==> src/rtl/fetch_decode_queue.sv <==
// fetch_decode_queue: circular instruction buffer between fetch and decode_riscv.
// Holds insn, PC and branch-prediction data; flush empties it in one cycle.
`ifndef M_WIDTH
`define M_WIDTH 64
`endif
`ifndef LG_PHT_SZ
`define LG_PHT_SZ 16
`endif
module fetch_decode_queue #(
    parameter int LG_DEPTH = 3
) (
    input  logic                  clk,
    input  logic                  reset,
    input  logic                  flush,
    input  logic                  enq_valid,
    output logic                  enq_ready,
    input  logic [31:0]           enq_insn,
    input  logic [`M_WIDTH-1:0]   enq_pc,
    input  logic                  enq_pred,
    input  logic [`LG_PHT_SZ-1:0] enq_pht_idx,
    input  logic [`M_WIDTH-1:0]   enq_pred_target,
    output logic                  deq_valid,
    input  logic                  deq_ready,
    output logic [31:0]           deq_insn,
    output logic [`M_WIDTH-1:0]   deq_pc,
    output logic                  deq_pred,
    output logic [`LG_PHT_SZ-1:0] deq_pht_idx,
    output logic [`M_WIDTH-1:0]   deq_pred_target,
    output logic [LG_DEPTH:0]     occupancy,
    output logic [31:0]           full_stall_cycles
);
    localparam int PW = 32 + 2 * `M_WIDTH + 1 + `LG_PHT_SZ;
    logic [PW-1:0]     mem_q [2**LG_DEPTH];
    logic [LG_DEPTH:0] head_q, head_d, tail_q, tail_d;
    logic [31:0]       stall_q, stall_d;
    logic              empty, full, enq_fire, deq_fire;
    logic [PW-1:0]     head_ent;
    always_comb begin
        empty = head_q == tail_q;
        full = (head_q[LG_DEPTH-1:0] == tail_q[LG_DEPTH-1:0]) && (head_q[LG_DEPTH] != tail_q[LG_DEPTH]);
        enq_ready = !full;
        deq_valid = !empty;
        enq_fire = enq_valid && enq_ready && !flush;
        deq_fire = deq_valid && deq_ready && !flush;
        head_d = flush ? '0 : head_q + {{LG_DEPTH{1'b0}}, deq_fire};
        tail_d = flush ? '0 : tail_q + {{LG_DEPTH{1'b0}}, enq_fire};
        stall_d = (enq_valid && full && !flush && stall_q != '1) ? stall_q + 32'd1 : stall_q;
        occupancy = tail_q - head_q;
        // Empty queue presents all zeros so the decoder sees an illegal opcode.
        head_ent = empty ? '0 : mem_q[head_q[LG_DEPTH-1:0]];
        full_stall_cycles = stall_q;
    end
    assign {deq_insn, deq_pc, deq_pred, deq_pht_idx, deq_pred_target} = head_ent;
    always_ff @(posedge clk) begin
        if (enq_fire) mem_q[tail_q[LG_DEPTH-1:0]] <= {enq_insn, enq_pc, enq_pred, enq_pht_idx, enq_pred_target};
    end
    always_ff @(posedge clk or posedge reset) begin
        if (reset) begin
            head_q  <= '0;
            tail_q  <= '0;
            stall_q <= '0;
        end else begin
            head_q  <= head_d;
            tail_q  <= tail_d;
            stall_q <= stall_d;
        end
    end
endmodule
==> config.mk <==
export PLATFORM = asap7
export DESIGN_NAME = fetch_decode_queue
export DESIGN_NICKNAME = d
export VERILOG_FILES = /design/src/rtl/fetch_decode_queue.sv
export SDC_FILE = /design/constraint.sdc
export NUM_CORES = 1
export LEC_CHECK = 0
export BUFFER_PORTS_ARGS = -buffer_cell BUFx2_ASAP7_75t_R
export CORE_ASPECT_RATIO = 0.75
export CORE_UTILIZATION = 35
export CORNER = TC
export DETAILED_ROUTE_END_ITERATION = 8
export GPL_TIMING_DRIVEN = 0
export MAX_ROUTING_LAYER = M5
export PLACE_DENSITY_LB_ADDON = 0.2
export SLEW_MARGIN = 20
export SYNTH_ARGS = -nofsm -noshare
export SYNTH_HDL_FRONTEND = slang
export SYNTH_SLANG_ARGS = --single-unit
==> constraint.sdc <==
# times in ps, capacitances in fF
create_clock -name clk -period 715 [get_ports clk]
set_input_delay 35.75 -clock clk [delete_from_list [all_inputs] [get_ports clk]]
set_output_delay 35.75 -clock clk [all_outputs]
set_load 2 [all_outputs]
==> impl_metrics.env, run 1 <==
export IMPL_rows=168
export IMPL_finalWorstSetupSlack_ps=163
export IMPL_grt_pass1_wl_um=39700
export IMPL_drt_initial_drc_count=1592
export IMPL_place_congestion=0.635
export IMPL_worstPathCellList="BUFx3, INVx1, BUFx2, BUFx2, OR3x1, AND3x1, BUFx2"
export IMPL_clk_pin_slew_ps=19
export IMPL_yosysSeqAreaShare_pct=44.2
export IMPL_wl_m2_um=12500
export IMPL_cts_buffers=80
export IMPL_wl_per_cell_um=2.89
export IMPL_clock_path_buffers=3
export IMPL_floorplan_initialDensity_pct=35.2
export IMPL_status="completed"
export IMPL_min_to="mem_q[2][175]$_DFFE_PP_"
export IMPL_cts_root_buf="BUFx16f"
export IMPL_max_freq_mhz=1810
export IMPL_async_flop_share_pct=2.75
export IMPL_cp_max_fo=10
export IMPL_port_buffers=396
export IMPL_utilization_pct=40.8
export IMPL_tns_ps=0
export IMPL_grt_max_degree=26
export IMPL_die_w_um=62.7
export IMPL_reg2regPathDepth=11
export IMPL_placedCellCount=8697
export IMPL_r2r_start="head_q[2]$_DFF_PP0_"
export IMPL_drc=0
export IMPL_post_synth_and_or_nand_nor_area_fraction_pct=25.0
export IMPL_yosysUniqueCellTypes=35
export IMPL_cap_violations=0
export IMPL_r2r_end="mem_q[6][132]$_DFFE_PP_"
export IMPL_hold_class="input pin to flip-flop"
export IMPL_min_period_ps=552
export IMPL_slowest_stage="BUFx2"
export IMPL_gr_total_overflow=0
export IMPL_power_density_nw_per_um2=6660
export IMPL_synth_compound_area_share_pct=21.5
export IMPL_synthXorXnorAreaFrac_pct=0.700
export IMPL_cp_arrival_ps=516
export IMPL_vias_per_cell=7.56
export IMPL_hold_viol_final=0
export IMPL_ys_warn_count=1
export IMPL_nets=9280
export IMPL_fin_cells=9663
export IMPL_fill_cells=13600
export IMPL_max_slew_margin_rel_pct=49.4
export IMPL_wl_m3_um=12500
export IMPL_ant_nets=0
export IMPL_synth_comb_area_leader="simple AND/OR/NAND/NOR gates"
export IMPL_slowest_delay_ps=75
export IMPL_syn_cell_area_um2=968
export IMPL_cts_tree="done"
export IMPL_dpl_cell_area_um2=1010
export IMPL_r2r_setup_slack_ps=264
export IMPL_ir_drop_uv=3050
export IMPL_dr_total_vias=73000
export IMPL_fin_skew_ps=11.5
export IMPL_critPathCaptureType="primary output"
export IMPL_avgSynthCellArea_um2=0.125
export IMPL_die_height_um=47.6
export IMPL_tightest_slew_ps=162
export IMPL_clock_sinks=1456
export IMPL_setup_viol=0
export IMPL_layout_common_cells="BUFx2, NOR2x1, DFFHQNx1"
export IMPL_ys_ff_latch=1456
export IMPL_synth_flop_cell="DFFHQNx1"
export IMPL_startpoint="head_q[2]$_DFF_PP0_"
export IMPL_multi_input_area_um2=457
export IMPL_fin_area_um2=1120
export IMPL_ios=397
export IMPL_n_antenna_cell=0
export IMPL_hold_start="enq_insn[30]"
export IMPL_finalCritPeriodShare_pct=77.1
export IMPL_critPathKind="flip-flop to primary output"
export IMPL_synthAdderAreaFrac_pct=0.0422
export IMPL_first_pass_iters=4
export IMPL_seqCellArea_um2=428
export IMPL_drive_above_1_share_pct=30.3
export IMPL_grt_setup_unrepaired="no"
export IMPL_dp_hpwl_um=20000
export IMPL_dieArea_um2=2980
export IMPL_syn_inst=7754
export IMPL_clk_latency_ps=104
export IMPL_grt_pass1_vias=64200
export IMPL_grt_usage_pct=14.1
export IMPL_cp_common_cell="BUFx2"
export IMPL_power_leakage_nw=1050
export IMPL_layout_commonest_cell="BUFx2"
export IMPL_core_area_um2=2750
export IMPL_start_kind="flip-flop"
export IMPL_route_m4_wl_um=2200
export IMPL_post_place_ws_ps=272
export IMPL_htree_levels=3
export IMPL_cts_resized=0
export IMPL_finalWirelength_um=27900
export IMPL_drv_slew=0
export IMPL_area_growth_pct=15.9
export IMPL_whs_path_depth=5
export IMPL_required_ps=679
power breakdown:
part           total, mW  internal, mW  switching, mW
registers           3.28          3.00          0.279
clock network       2.37          1.48          0.889
logic               1.83         0.977          0.848
total               7.47          5.46           2.02
flip-flops by register name, indices dropped and copies added (netlist names):
name,count
full_stall_cycles,32
mem_q,1416
tail_q,4
head_q,4
what timing repair did:
action,CTS,global route
hold buffers,823,0
hold endpoints to repair,1464,0
setup buffers,0,0
worst max-delay path, delay by kind of cell (launching register included):
family                 cells  cell delay (ps)
buffers and inverters      5              261
DFF                        1               70
and+or+nand+nor            2               58
metrics by stage:
stage | power [mW] | hold slack [ps]
finish | 7.47 | 19.6
global route | 7.67 | 9.91
CTS | 7.50 | 0.0115
detailed placement | 5.08 | 53.6
global placement | 5.07 | 53.2
floorplan | 4.69 | 32.4
synth_stat cells, types with 2 or more instances:
cell | instances | area, µm²
OA21x2 | 2 | 0.204
DFFASRHQNx1 | 40 | 15.2
FAx1 | 2 | 0.408
XNOR2x1 | 3 | 0.525
XNOR2x2 | 36 | 5.77
BUFx12f | 3 | 0.787
AO21x1 | 1391 | 122
AND2x2 | 10 | 0.875
NAND2x1 | 711 | 62.2
NOR3x1 | 3 | 0.481
INVx1 | 754 | 33.0
OR3x1 | 373 | 32.6
BUFx6f | 7 | 1.02
BUFx4f | 62 | 7.23
BUFx3 | 84 | 7.35
AND3x1 | 183 | 16.0
OR2x2 | 2 | 0.175
AND5x1 | 6 | 0.700
DFFHQNx1 | 1416 | 413
AOI21x1 | 2 | 0.233
AND4x1 | 9 | 0.919
NOR2x1 | 1424 | 125
OA211x2 | 708 | 82.6
BUFx2 | 462 | 33.7
XOR2x2 | 3 | 0.481
AND5x2 | 4 | 1.17
OR5x1 | 5 | 0.583
OR4x1 | 16 | 1.63
AO21x2 | 27 | 2.76
kinds of logic (layout without fill, tap and decap cells):
family	count (synthesis)	after routing
DFF	1456	1456
xor gates and xnor gates	42	42
AOI/OAI and AO/OA	2132	2132
adders and majority gates	2	2
and+or+nand+nor	2748	2748
other	1	40
buffers and inverters	1373	2737
cell type report:
class / instances / share of cell area, %
Clock buffer: 129 / 4.17
Sequential cell: 1456 / 38.1
Tap cell: 506 / 1.31
Buffer: 618 / 4.46
Inverter: 755 / 2.94
Tie cell: 40 / 0.156
Clock inverter: 14 / 0.153
Timing Repair Buffer: 1221 / 7.96
Multi-Input combinational cell: 4924 / 40.7
metal layers:
metal,part of all wire (%),vias up,track usage (%)
M3,45,3939,20.5
M1,-,28100,-
M6,0,0,-
M5,2.7,0,1.91
M2,45,40500,28.2
M7,0,-,-
M4,7.9,476,2.19
worst max-delay path by stage:
stage	slack, ps	to	cells after the start
floorplan	375	mem_q[1][103]$_DFFE_PP_	10
global placement	274	deq_pc[14]	7
global route	141	deq_pc[12]	7
CTS	142	deq_pc[14]	7
detailed placement	272	deq_pc[14]	7
finish	163	deq_pc[12]	7
Power figures use the tool's default switching activity.
==> inputs of run 2 (changes only) <==
==> constraint.sdc (replaced) <==
# times in ps, capacitances in fF
create_clock -name clk -period 490 [get_ports clk]
set_input_delay 24.5 -clock clk [delete_from_list [all_inputs] [get_ports clk]]
set_output_delay 24.5 -clock clk [all_outputs]
set_load 2 [all_outputs]
==> run 2 against run 1 <==
  * Power grew 47%
  * Non-clock buffer count rose by 128
  * Combinational power grew 48%
  * Register-to-register slack worse by 230 ps
  * Worst hold slack worse by 1.8 ps
  * Sequential power increased by 46%
  * Via count increased by 0.71%
==> impl_metrics.env, run 2 (synthesis results as in run 1) <==
export IMPL_hold_viol_final=0
export IMPL_fin_skew_ps=10.8
export IMPL_port_buffers=396
export IMPL_htree_levels=3
export IMPL_power_density_nw_per_um2=9650
export IMPL_clock_path_buffers=3
export IMPL_clk_latency_ps=104
export IMPL_start_kind="flip-flop"
export IMPL_total_power_mw=11.0
export IMPL_dr_total_vias=73600
export IMPL_grt_usage_pct=14.1
export IMPL_fill_cells=13700
export IMPL_drv_slew=0
export IMPL_wl_m3_um=12500
export IMPL_clock_sinks=1456
export IMPL_layout_common_cells="BUFx2, NOR2x1, DFFHQNx1"
export IMPL_drc=0
export IMPL_grt_pass1_wl_um=39900
export IMPL_core_area_um2=2750
export IMPL_tightest_slew_ps=140
export IMPL_fin_area_um2=1130
export IMPL_r2r_setup_slack_ps=37
export IMPL_drt_initial_drc_count=1636
export IMPL_first_pass_iters=4
export IMPL_cts_root_buf="BUFx16f"
export IMPL_area_growth_pct=17.2
export IMPL_max_freq_mhz=2100
export IMPL_cts_buffers=80
export IMPL_clk_pin_slew_ps=20
export IMPL_grt_pass1_vias=64800
export IMPL_tns_ps=0
export IMPL_layout_commonest_cell="BUFx2"
export IMPL_ios=397
export IMPL_cap_violations=0
export IMPL_vias_per_cell=7.51
export IMPL_cp_arrival_ps=451
export IMPL_cts_tree="done"
export IMPL_die_w_um=62.7
export IMPL_largest_reg_flops=1416
export IMPL_power_leakage_nw=1070
export IMPL_critPathCaptureType="primary output"
export IMPL_critPathKind="flip-flop to primary output"
export IMPL_hold_class="input pin to flip-flop"
export IMPL_place_congestion=0.635
export IMPL_dpl_cell_area_um2=1010
export IMPL_grt_max_degree=26
export IMPL_gr_total_overflow=0
export IMPL_status="completed"
export IMPL_n_antenna_cell=0
export IMPL_wl_m2_um=12500
export IMPL_nets=9408
export IMPL_rows=168
export IMPL_grt_setup_unrepaired="yes"
export IMPL_wl_per_cell_um=2.86
export IMPL_die_height_um=47.6
export IMPL_dieArea_um2=2980
export IMPL_finalCritPeriodShare_pct=97.0
export IMPL_max_slew_margin_rel_pct=56.3
export IMPL_drive_above_1_share_pct=31.3
export IMPL_route_m4_wl_um=2200
export IMPL_setup_viol=0
export IMPL_cp_max_fo=10
export IMPL_finalWirelength_um=28000
export IMPL_required_ps=466
export IMPL_ir_drop_uv=4480
export IMPL_ant_nets=0
export IMPL_min_period_ps=475
export IMPL_dp_hpwl_um=20000
export IMPL_floorplan_initialDensity_pct=35.2
==> run 2: changes by cell type in the layout (fill, tap and decap cells not counted), sizes merged <==
cell / change
BUF: +128
==> run 2: power by group <==
part | switching, mW | internal, mW
combinational | 1.25 | 1.47
sequential | 0.408 | 4.38
clock | 1.30 | 2.16
total | 2.95 | 8.00
==> run 2: layout make-up <==
class	count	area (µm²)	area share, %
Sequential cell	1456	428	37.7
Clock buffer	129	46.9	4.13
Inverter	755	33.1	2.91
Buffer	618	52.4	4.62
Multi-Input combinational cell	4924	457	40.3
Timing Repair Buffer	1349	99.0	8.72
Tie cell	40	1.75	0.154
Tap cell	506	14.8	1.30
Clock inverter	14	1.72	0.152
==> run 2: timing repair <==
item                       4_1_cts  5_1_grt
hold endpoints to repair      1468        0
gates resized for setup        106       21
setup endpoints to repair      181       63
hold buffers                   935        0
pin swaps                        2        1
setup buffers                    2       11
gates cloned                     1        2
==> run 2: worst paths after layout <==
kind / cells past startpoint / to / startpoint
min in group asynchronous: 8 / head_q[2]$_DFF_PP0_ / reset
worst max register to register: 12 / mem_q[6][132]$_DFFE_PP_ / head_q[2]$_DFF_PP0_
worst min register to register: 1 / full_stall_cycles[15]$_DFFE_PP0P_ / full_stall_cycles[15]$_DFFE_PP0P_
worst min-delay path: 6 / mem_q[4][159]$_DFFE_PP_ / enq_insn[14]
max in group asynchronous: 10 / full_stall_cycles[27]$_DFFE_PP0P_ / reset
worst max-delay path: 7 / deq_pc[7] / head_q[1]$_DFF_PP0_
==> run 2: layer usage <==
metal,track usage (%),vias up,share of wire (%)
M6,-,0,0
M4,2.18,471,7.8
M2,28.3,40900,45
M1,-,28300,-
M3,20.6,3850,45
M5,1.95,0,2.8
M7,-,-,0
==> run 2: per-stage QoR <==
step | util (%) | instances | hold WS (ps) | setup WS, ps
3_5_place_dp | 36.8 | 8697 | 42.3 | 57.3
5_1_grt | 41.2 | 9791 | 11.0 | -3.36
6_report | 41.2 | 9791 | 17.8 | 14.6
3_3_place_gp | 36.8 | 8695 | 41.9 | 59.9
4_1_cts | 41.2 | 9778 | 0.221 | -1.32
2_1_floorplan | - | 7793 | 21.1 | 150
==> run 2: critical path, stage by stage, from the launching register on <==
cell	delay (ps)
DFFASRHQNx1	56
BUFx3	29
BUFx2	40
BUFx2	54
OA211x2	44
OR3x1	39
AND3x1	28
BUFx2	27
==> inputs of run 3 (changes only) <==
--- a/config.mk
+++ b/config.mk
@@ -7,7 +7,7 @@
 export LEC_CHECK = 0
 export BUFFER_PORTS_ARGS = -buffer_cell BUFx2_ASAP7_75t_R
 export CORE_ASPECT_RATIO = 0.75
-export CORE_UTILIZATION = 35
+export CORE_UTILIZATION = 50
 export CORNER = TC
 export DETAILED_ROUTE_END_ITERATION = 8
 export GPL_TIMING_DRIVEN = 0
==> run 3 against run 2 <==
  * Non-clock buffer count decreased by 97
  * Cell count is 1.9% lower
  * Via count is 0.61% lower
  * Die area fell by 29%
  * Design area fell by 1.6%
  * Clock-buffer cell count shrank 14
  * Sequential share of layout area grew 0.63 points
  * Combinational power is 2% lower
  * Clock power fell by 11%
  * Power shrank 4.1%
  * Clock skew rose by 0.61 ps
  * Utilization rose by 17 points
  * Largest cell class unchanged
==> impl_metrics.env, run 3 (synthesis results as in run 1) <==
export IMPL_status="completed"
export IMPL_start_kind="flip-flop"
export IMPL_power_leakage_nw=1050
export IMPL_ir_drop_uv=4790
export IMPL_dr_total_vias=73100
export IMPL_clock_sinks=1456
export IMPL_n_antenna_cell=0
export IMPL_layout_commonest_cell="BUFx2"
export IMPL_place_congestion=0.656
export IMPL_htree_levels=3
export IMPL_dpl_cell_area_um2=1010
export IMPL_cap_violations=0
export IMPL_finalWirelength_um=24900
export IMPL_ios=397
export IMPL_slowest_delay_ps=71
export IMPL_p_int_mw=7.63
export IMPL_clk_latency_ps=102
export IMPL_min_period_ps=475
export IMPL_dieArea_um2=2120
export IMPL_port_buffers=396
export IMPL_nets=9306
export IMPL_critPathKind="flip-flop to primary output"
export IMPL_clock_path_buffers=3
export IMPL_seqCellArea_um2=428
export IMPL_core_area_um2=1920
export IMPL_drive_above_1_share_pct=30.5
export IMPL_p_sw_share_pct=27.4
export IMPL_ant_nets=0
export IMPL_hold_viol_final=0
export IMPL_cp_top_family="buffers and inverters"
export IMPL_grt_pass1_vias=63700
export IMPL_drc=0
export IMPL_grt_usage_pct=17.7
export IMPL_max_slew_margin_rel_pct=58.4
export IMPL_largest_reg_flops=1416
export IMPL_rows=140
export IMPL_wl_per_cell_um=2.59
export IMPL_p_comb_share_pct=25.2
export IMPL_cts_buffers=75
export IMPL_slowest_stage="DFFASRHQNx1"
export IMPL_drv_slew=0
export IMPL_cp_common_cell="BUFx3"
export IMPL_cts_root_buf="BUFx16f"
export IMPL_cp_max_fo=10
export IMPL_layout_common_cells="BUFx2, NOR2x1, DFFHQNx1"
export IMPL_p_clk_share_pct=29.2
export IMPL_finalCritPeriodShare_pct=96.9
export IMPL_worst_path_buf_inv=5
export IMPL_switchingPower_mw=2.87
export IMPL_setup_viol=0
export IMPL_hold_class="input pin to flip-flop"
export IMPL_first_pass_iters=4
export IMPL_clk_pin_slew_ps=20
export IMPL_fill_cells=10100
export IMPL_whs_ps=11.8
export IMPL_vias_per_cell=7.61
export IMPL_r2r_setup_slack_ps=60
export IMPL_cts_tree="done"
export IMPL_required_ps=466
export IMPL_fin_area_um2=1120
export IMPL_grt_max_degree=26
export IMPL_critPathCaptureType="primary output"
export IMPL_grt_setup_unrepaired="yes"
export IMPL_power_density_nw_per_um2=9410
export IMPL_drt_initial_drc_count=1840
export IMPL_gr_total_overflow=0
export IMPL_die_height_um=40.1
export IMPL_grt_pass1_wl_um=36500
export IMPL_die_w_um=52.8
export IMPL_cts_setup_buffers=0
export IMPL_tightest_slew_ps=133
export IMPL_dp_hpwl_um=17700
export IMPL_floorplan_initialDensity_pct=50.5
export IMPL_multi_input_area_um2=457
export IMPL_seqPwrFrac_pct=45.5
export IMPL_worstPathCellList="BUFx4f, XOR2x2, OR4x1, BUFx3, BUFx3, BUFx3, AND3x1, BUFx2"
export IMPL_max_freq_mhz=2110
export IMPL_fin_skew_ps=11.4
export IMPL_cp_arrival_ps=450
export IMPL_area_growth_pct=15.3
run 3: cell types whose count changed in the layout (fill, tap and decap cells not counted), moves of 4 or more:
cell     before   now
INVx3         7    16
BUFx16f       1    10
BUFx3       147   120
BUFx24       96    75
BUFx2      1729  1678
AND3x1      178   183
AND3x2        4     0
BUFx6f       20     9
BUFx10       16    10
run 3: layout make-up:
type | instances | area share (%)
tap | 422 | 1.10
clock buffer | 115 | 3.56
sequential | 1456 | 38.3
timing repair buffer | 1252 | 8.20
multi-input combinational | 4924 | 41.0
tie | 40 | 0.157
inverter | 755 | 2.96
buffer | 618 | 4.57
clock inverter | 21 | 0.148
run 3: timing repair:
action                                 in CTS  in global routing
hold buffers                              855                  0
setup endpoints to repair                 179                133
endpoints found under the hold margin    1465                  0
gates resized for setup                    24                 33
pin swaps                                   0                  0
run 3: power groups by stage:
stage / registers, mW / clock network [mW] / logic [mW]
floorplan: 4.87 / 0 / 1.97
global placement: 4.90 / 0 / 2.44
detailed placement: 4.90 / 0 / 2.46
CTS: 4.79 / 3.08 / 2.63
global route: 4.81 / 3.18 / 2.77
finish: 4.78 / 3.07 / 2.65
run 3: worst paths after layout:
| kind | depth (start not counted) | endpoint | startpoint |
|---|---|---|---|
| max reg2reg | 10 | mem_q[4][157]$_DFFE_PP_ | head_q[2]$_DFF_PP0_ |
| min | 5 | mem_q[6][175]$_DFFE_PP_ | enq_insn[30] |
| max in group asynchronous | 8 | head_q[3]$_DFF_PP0_ | reset |
| max | 8 | deq_insn[28] | head_q[2]$_DFF_PP0_ |
| min reg2reg | 2 | mem_q[3][36]$_DFFE_PP_ | mem_q[3][36]$_DFFE_PP_ |
| min in group asynchronous | 7 | full_stall_cycles[29]$_DFFE_PP0P_ | reset |
run 3: layer usage:
metal  vias up  wire length (µm)  track usage [%]
M1       28100                 -                -
M2       39700             10500             36.5
M3        4905             11000             25.4
M4         421              3050             3.34
M5           0               442             1.59
M6           0                 0                -
M7           -                 0                -
run 3: through the flow:
step	instances	total power [mW]	setup slack, ps	TNS [ps]	util (%)
6_report	9603	10.5	15.2	0	58.2
5_1_grt	9603	10.8	-0.261	-0.275	58.2
4_1_cts	9603	10.5	-3.03	-56.7	58.1
3_5_place_dp	8612	7.37	75.2	0	52.7
3_3_place_gp	8611	7.34	77.4	0	52.7
2_1_floorplan	7793	6.84	150	0	-
run 3: worst register-to-register path, stage by stage, from the launching register on:
cell,delay (ps)
DFFASRHQNx1,71
BUFx4f,38
XNOR2x1,28
AND4x2,25
INVx2,15
AND5x1,47
BUFx3,42
BUFx3,54
BUFx2,55
AO21x1,28
BUFx2,17
